===== src/rtl/vga_pkg.sv =====
// vga_pkg: shared timing types, standard modes and total helpers
// for the vga_timing_gen pixel timing pipeline.
package vga_pkg;

  typedef struct packed {
    int unsigned h_active;
    int unsigned h_fp;
    int unsigned h_sync;
    int unsigned h_bp;
    int unsigned v_active;
    int unsigned v_fp;
    int unsigned v_sync;
    int unsigned v_bp;
  } vga_timing_t;

  typedef struct packed {
    logic req;
    logic h_act;
    logic v_act;
  } vga_ctl_t;

  localparam int CNT_W = 10;

  localparam vga_timing_t VGA_640x480 = '{
    h_active: 640, h_fp: 16, h_sync: 96, h_bp: 48,
    v_active: 480, v_fp: 10, v_sync: 2, v_bp: 33
  };

  // 1056 clocks per line: too wide for the 10-bit counters
  localparam vga_timing_t SVGA_800x600 = '{
    h_active: 800, h_fp: 40, h_sync: 128, h_bp: 88,
    v_active: 600, v_fp: 1, v_sync: 4, v_bp: 23
  };

  function automatic int unsigned htotal(vga_timing_t t);
    return t.h_active + t.h_fp + t.h_sync + t.h_bp;
  endfunction

  function automatic int unsigned vtotal(vga_timing_t t);
    return t.v_active + t.v_fp + t.v_sync + t.v_bp;
  endfunction

endpackage


===== src/rtl/vga_delay_line.sv =====
// vga_delay_line: enable-gated shift register with async reset,
// stage 0 takes d and q is the oldest stage.
module vga_delay_line #(
  parameter int W     = 3,
  parameter int DEPTH = 3
) (
  input  logic         clk,
  input  logic         rst_n,
  input  logic         en,
  input  logic [W-1:0] d,
  output logic [W-1:0] q
);

  logic [DEPTH-1:0][W-1:0] sr;

  always_ff @(posedge clk or negedge rst_n) begin
    if (!rst_n) begin
      sr <= '0;
    end else if (en) begin
      sr[0] <= d;
      for (int i = 1; i < DEPTH; i++) begin
        sr[i] <= sr[i-1];
      end
    end
  end

  assign q = sr[DEPTH-1];

endmodule


===== src/rtl/vga_timing_gen.sv =====
// vga_timing_gen: parametrised VGA counters, sync/blank and strobes,
// realigned to a pixel generator of PIPE enabled cycles latency.
module vga_timing_gen
  import vga_pkg::*;
#(
  parameter int H_ACTIVE  = 640,
  parameter int H_FP      = 16,
  parameter int H_SYNC    = 96,
  parameter int H_BP      = 48,
  parameter int V_ACTIVE  = 480,
  parameter int V_FP      = 10,
  parameter int V_SYNC    = 2,
  parameter int V_BP      = 33,
  parameter bit HSYNC_POL = 1'b0,
  parameter bit VSYNC_POL = 1'b0,
  parameter int PIPE      = 2,
  parameter int CW        = 8
) (
  input  logic          vgaclk,
  input  logic          reset_b,
  input  logic          pix_en,
  input  logic [CW-1:0] r_int,
  input  logic [CW-1:0] g_int,
  input  logic [CW-1:0] b_int,
  output logic [9:0]    x,
  output logic [9:0]    y,
  output logic          req,
  output logic          line_start,
  output logic          frame_start,
  output logic          hsync,
  output logic          vsync,
  output logic          sync_b,
  output logic          blank_b,
  output logic [CW-1:0] r,
  output logic [CW-1:0] g,
  output logic [CW-1:0] b
);

  localparam vga_timing_t T = '{
    h_active: H_ACTIVE, h_fp: H_FP,
    h_sync: H_SYNC, h_bp: H_BP,
    v_active: V_ACTIVE, v_fp: V_FP,
    v_sync: V_SYNC, v_bp: V_BP
  };

  localparam int H_TOTAL = int'(htotal(T));
  localparam int V_TOTAL = int'(vtotal(T));

  generate
    if (H_TOTAL > 1024 || V_TOTAL > 1024 ||
        PIPE > 7 || PIPE < 0) begin : g_bad_cfg
      $error("vga_timing_gen: unsupported timing or PIPE");
    end
  endgenerate

  localparam logic [CNT_W-1:0] H_LAST = CNT_W'(H_TOTAL - 1);
  localparam logic [CNT_W-1:0] V_LAST = CNT_W'(V_TOTAL - 1);

  // 11-bit bounds so a sync ending at 1024 still compares
  localparam logic [10:0] H_ACT = 11'(H_ACTIVE);
  localparam logic [10:0] H_SS  = 11'(H_ACTIVE + H_FP);
  localparam logic [10:0] H_SE  = 11'(H_ACTIVE + H_FP + H_SYNC);
  localparam logic [10:0] V_ACT = 11'(V_ACTIVE);
  localparam logic [10:0] V_SS  = 11'(V_ACTIVE + V_FP);
  localparam logic [10:0] V_SE  = 11'(V_ACTIVE + V_FP + V_SYNC);

  logic [CNT_W-1:0] hcnt;
  logic [CNT_W-1:0] vcnt;
  logic [10:0]      hx;
  logic [10:0]      vx;

  always_ff @(posedge vgaclk or negedge reset_b) begin
    if (!reset_b) begin
      hcnt <= '0;
      vcnt <= '0;
    end else if (pix_en) begin
      if (hcnt == H_LAST) begin
        hcnt <= '0;
        if (vcnt == V_LAST) begin
          vcnt <= '0;
        end else begin
          vcnt <= vcnt + 10'd1;
        end
      end else begin
        hcnt <= hcnt + 10'd1;
      end
    end
  end

  assign hx = {1'b0, hcnt};
  assign vx = {1'b0, vcnt};

  vga_ctl_t ctl;
  vga_ctl_t ctl_q;

  always_comb begin
    ctl       = '0;
    ctl.req   = (hx < H_ACT) && (vx < V_ACT);
    ctl.h_act = (hx >= H_SS) && (hx < H_SE);
    ctl.v_act = (vx >= V_SS) && (vx < V_SE);
  end

  assign x           = hcnt;
  assign y           = vcnt;
  assign req         = ctl.req;
  assign line_start  = pix_en && (hcnt == '0);
  assign frame_start = pix_en && (hcnt == '0) && (vcnt == '0);

  vga_delay_line #(
    .W     ($bits(vga_ctl_t)),
    .DEPTH (PIPE + 1)
  ) u_dly (
    .clk   (vgaclk),
    .rst_n (reset_b),
    .en    (pix_en),
    .d     (ctl),
    .q     (ctl_q)
  );

  // colour captured on the same edge the final stage loads,
  // so masking with that stage's req matches pre-register gating
  logic [3*CW-1:0] rgb_q;

  always_ff @(posedge vgaclk or negedge reset_b) begin
    if (!reset_b) begin
      rgb_q <= '0;
    end else if (pix_en) begin
      rgb_q <= {r_int, g_int, b_int};
    end
  end

  assign {r, g, b} = ctl_q.req ? rgb_q : '0;

  assign hsync   = ctl_q.h_act ? HSYNC_POL : ~HSYNC_POL;
  assign vsync   = ctl_q.v_act ? VSYNC_POL : ~VSYNC_POL;
  assign sync_b  = ~(ctl_q.h_act | ctl_q.v_act);
  assign blank_b = ctl_q.req;

endmodule


===== config.mk =====
export PLATFORM = ihp-sg13g2
export DESIGN_NAME = vga_timing_gen
export DESIGN_NICKNAME = d
export VERILOG_FILES = /design/src/rtl/vga_pkg.sv /design/src/rtl/vga_delay_line.sv /design/src/rtl/vga_timing_gen.sv
export SDC_FILE = /design/constraint.sdc
export NUM_CORES = 1
export LEC_CHECK = 0
export ABC_AREA = 1
export BUFFER_PORTS_ARGS = -buffer_cell sg13g2_buf_2
export CORE_MARGIN = 22
export CORE_UTILIZATION = 48
export CTS_CLUSTER_DIAMETER = 50
export DETAILED_ROUTE_END_ITERATION = 10
export PLACE_DENSITY = 0.84
export SETUP_SLACK_MARGIN = 0.2
export SLEW_MARGIN = 20
export SYNTH_ARGS = -nofsm -noshare
export SYNTH_HDL_FRONTEND = slang
export SYNTH_HIERARCHICAL = 1
export SYNTH_SLANG_ARGS = --single-unit

===== constraint.sdc =====
create_clock -name vgaclk -period 1.2 [get_ports vgaclk]
set_input_delay 0.12 -clock vgaclk [delete_from_list [all_inputs] [get_ports vgaclk]]
set_output_delay 0.12 -clock vgaclk [all_outputs]
set_load 0.02 [all_outputs]

==> metrics.txt <==
Synth warnings 4; Port Buf Inserts 77; Synth area leaders dfrbpq_1, mux2_1, nand2_1; ant diodes 0; critical path startpoint category flip-flop; hold-critical path depth 2; Worst-path clk slew 0.05 ns; Longest Clk Path Bufs 2; antenna violations before repair 0; Largest delay share family, worst path simple AND/OR/NAND/NOR gates; failing checks setup timing; r2r setup slk -0.05 ns; Final Util 0.642; FF-to-FF Start y[1]; die width 144 µm; CTS sink cnt 53; die footprint 20700 µm²; sequential-to-total area share from yosys stat 0.544; hold wc startpoint r_int[3]; worst setup path start y[1]; worst path required time 1.32 ns; grt ovf 0; share of cells above drive strength 1 0.410; Hold Path End rgb_q[19]; Final Max Tran Viols 0; Max FO, Critical Path 3; Worst Tran Pin Value 0.237 ns; CTS Buf Count 9; Post-DP Area 5580 µm²; CP max-delay cell dfrbpq_2; GRT Total Usage 0.0673; Yosys top cell area share 0.544; kind of critical path reg2reg; final hold violation count 0; CTS tree done; Comb pwr share 0.163; first drt pass iteration count 4; Cell Int Power 3250 µW; RSZ-0062 raised after global routing true; fin nets 446; boundary pin count 78; VDD IR max 5.25 mV; PD cells 662 nW/µm²; antenna-violating nets left 0; setup tns final -0.144 ns; Clk pwr share 0.172; number of global-route vias before repair 2292; Clock Root Buffer buf_4; synthesized area per cell 16.9 µm²; Synth Flop Type dfrbpq_1; worst path cell trace buf_8 -> nor2_2 -> nand3_1 -> nor2_2 -> buf_1 -> buf_1 -> buf_1 -> buf_1 -> buf_2 -> nand3_1 -> nor2b_2; r2r endpoint y[3]; Max Cap Viol 0; Tap Cells 0; CP Capture Type flip-flop; # DRC 0; Final setup viols 4; biggest area consumer among synthesized cells dfrbpq_1; fin crit share 1.04; Final WS setup -0.0521 ns; Netlist cell types 27; hold crit path type in2reg; Area Overhead vs Synth 31.3%; final wirelength 10600 µm; Sw Pwr 899 µW; WL per Instance 24.9 µm; outcome finished, violations left; largest net degree at the start of global routing 9; reg2reg path depth 11; Mapped Area 4770 µm²; Reg power frac 0.665; critical path buffer and inverter count 6; Cell Rows 26; Sw Ratio 0.217; Final Cell Area 6270 µm²; syn nets 310; synthesis-stage register bit count 53; post-cts hold buffer count 0; clock latency on the worst-skew pair 0.24 ns; CP Data Arrival Time 1.37 ns; Fmax 799 MHz; min Tclk post-route 1.25 ns; first-pass GRT wire length 15000 µm; core area 9770 µm²; leakage 0.264 µW; Worst path max stage delay 0.21 ns; Vert. Die Dim 144 µm; Slew HR 0.905; hpwl dp 7550 µm; Initial Utilization 0.489; # H-tree levels 3; Max Clock Skew 0.00668 ns; via count 2309; max-fanout violation count 0; Cells after Synth 283; drt via density 5.45; cell mode on critical path buf_1; initial DRC count 135; RePlAce Congestion 0.522
[power by group through the flow]
stage | registers [µW] | logic [µW] | clock network, µW
3_3_place_gp | 2770 | 569 | 0
4_1_cts | 2750 | 600 | 730
6_report | 2760 | 676 | 715
5_1_grt | 2770 | 738 | 784
3_5_place_dp | 2780 | 568 | 0
2_1_floorplan | 2820 | 283 | 0
[synth_stat cells (2+ instances only)]
master,number
a21oi_1,4
inv_1,45
nand2b_1,4
nand2_1,55
nand2_2,20
nand3_1,12
nor2_1,17
nor3_1,6
nor3_2,2
o21ai_1,5
xnor2_1,7
nor2b_2,2
nor4_1,3
nor2b_1,6
buf_1,8
dfrbpq_1,53
mux2_1,24
[cell families (layout without fill, tap and decap cells)]
logic type | after synthesis | count (layout) | share of synthesized area
XOR/XNOR | 8 | 8 | 0.0243
AO/OA/AOI/OAI | 10 | 10 | 0.0198
flip-flops | 53 | 53 | 0.544
buffers and inverters | 58 | 199 | 0.0859
AND/OR/NAND/NOR | 130 | 130 | 0.235
multiplexers | 24 | 24 | 0.0912
[registers in the layout, summed over array words and instances, names as in the netlist]
| register | count |
|---|---|
| rgb_q | 24 |
| u_dly/sr | 6 |
| x | 10 |
| y | 10 |
| u_dly/q | 3 |
[worst reg2reg max path: stages (launching register included)]
cell	delay (ns)
dfrbpq_2	0.21
buf_8	0.08
nor2_2	0.06
nand3_1	0.10
nor2_2	0.09
buf_1	0.08
buf_1	0.07
buf_1	0.07
buf_1	0.07
buf_2	0.08
nand3_1	0.12
nor2b_2	0.12
[layer usage]
| metal | global-route usage | wire length, µm | share of wire | up-vias |
|---|---|---|---|---|
| Metal5 | 0 | 0 | 0 | - |
| Metal3 | 0.105 | 4640 | 0.44 | 65 |
| Metal2 | 0.171 | 5490 | 0.52 | 1055 |
| Metal1 | - | - | - | 1189 |
| Metal4 | 0.00139 | 433 | 0.041 | 0 |
[final cells by class]
type | instances | area [µm²]
Clock buffer | 13 | 160
Clock inverter | 3 | 16.3
Fill cell | 479 | 3500
Inverter | 48 | 314
Multi-Input combinational cell | 172 | 1870
Sequential cell | 53 | 2620
Timing Repair Buffer | 135 | 1280
[cells in the final DEF (no fill, tap or decap), drive strengths merged]
cell and instances:
buf 148, nand2 75, dfrbpq 53, inv 51
mux2 24, nor2 18, nand3 12, nor3 8
nor2b 8, xnor2 7, o21ai 5, nand2b 4
a21oi 4, nor4 3, and4 1, nand4 1
xor2 1, a21o 1
[repair_timing]
| action | CTS | global route |
|---|---|---|
| pin swaps | 13 | 13 |
| gates resized for setup | 35 | 26 |
| setup buffers | 19 | 15 |
| endpoints found under the setup margin | 32 | 33 |
[worst max-delay path by stage]
stage	end	slack, ns	cells after the start
final	y[3]	-0.05	11
after global routing	frame_start	-0.15	5
after CTS	frame_start	-0.01	7
after detailed placement	y[3]	0.16	8
after global placement	frame_start	0.18	7
after floorplan	y[7]	0.20	8
[per-stage QoR]
| stage | power [µW] | hold slack, ns | setup WS (ns) | std cells |
|---|---|---|---|---|
| finish | 4150 | 0.0726 | -0.0521 | 424 |
| global route | 4300 | 0.0491 | -0.153 | 424 |
| CTS | 4090 | 0.0640 | -0.0117 | 409 |
| detailed placement | 3350 | 0.282 | 0.155 | 374 |
| global placement | 3330 | 0.277 | 0.182 | 374 |
| floorplan | 3100 | 0.217 | 0.196 | 283 |
No activity file was read; power rests on OpenSTA's default activity.
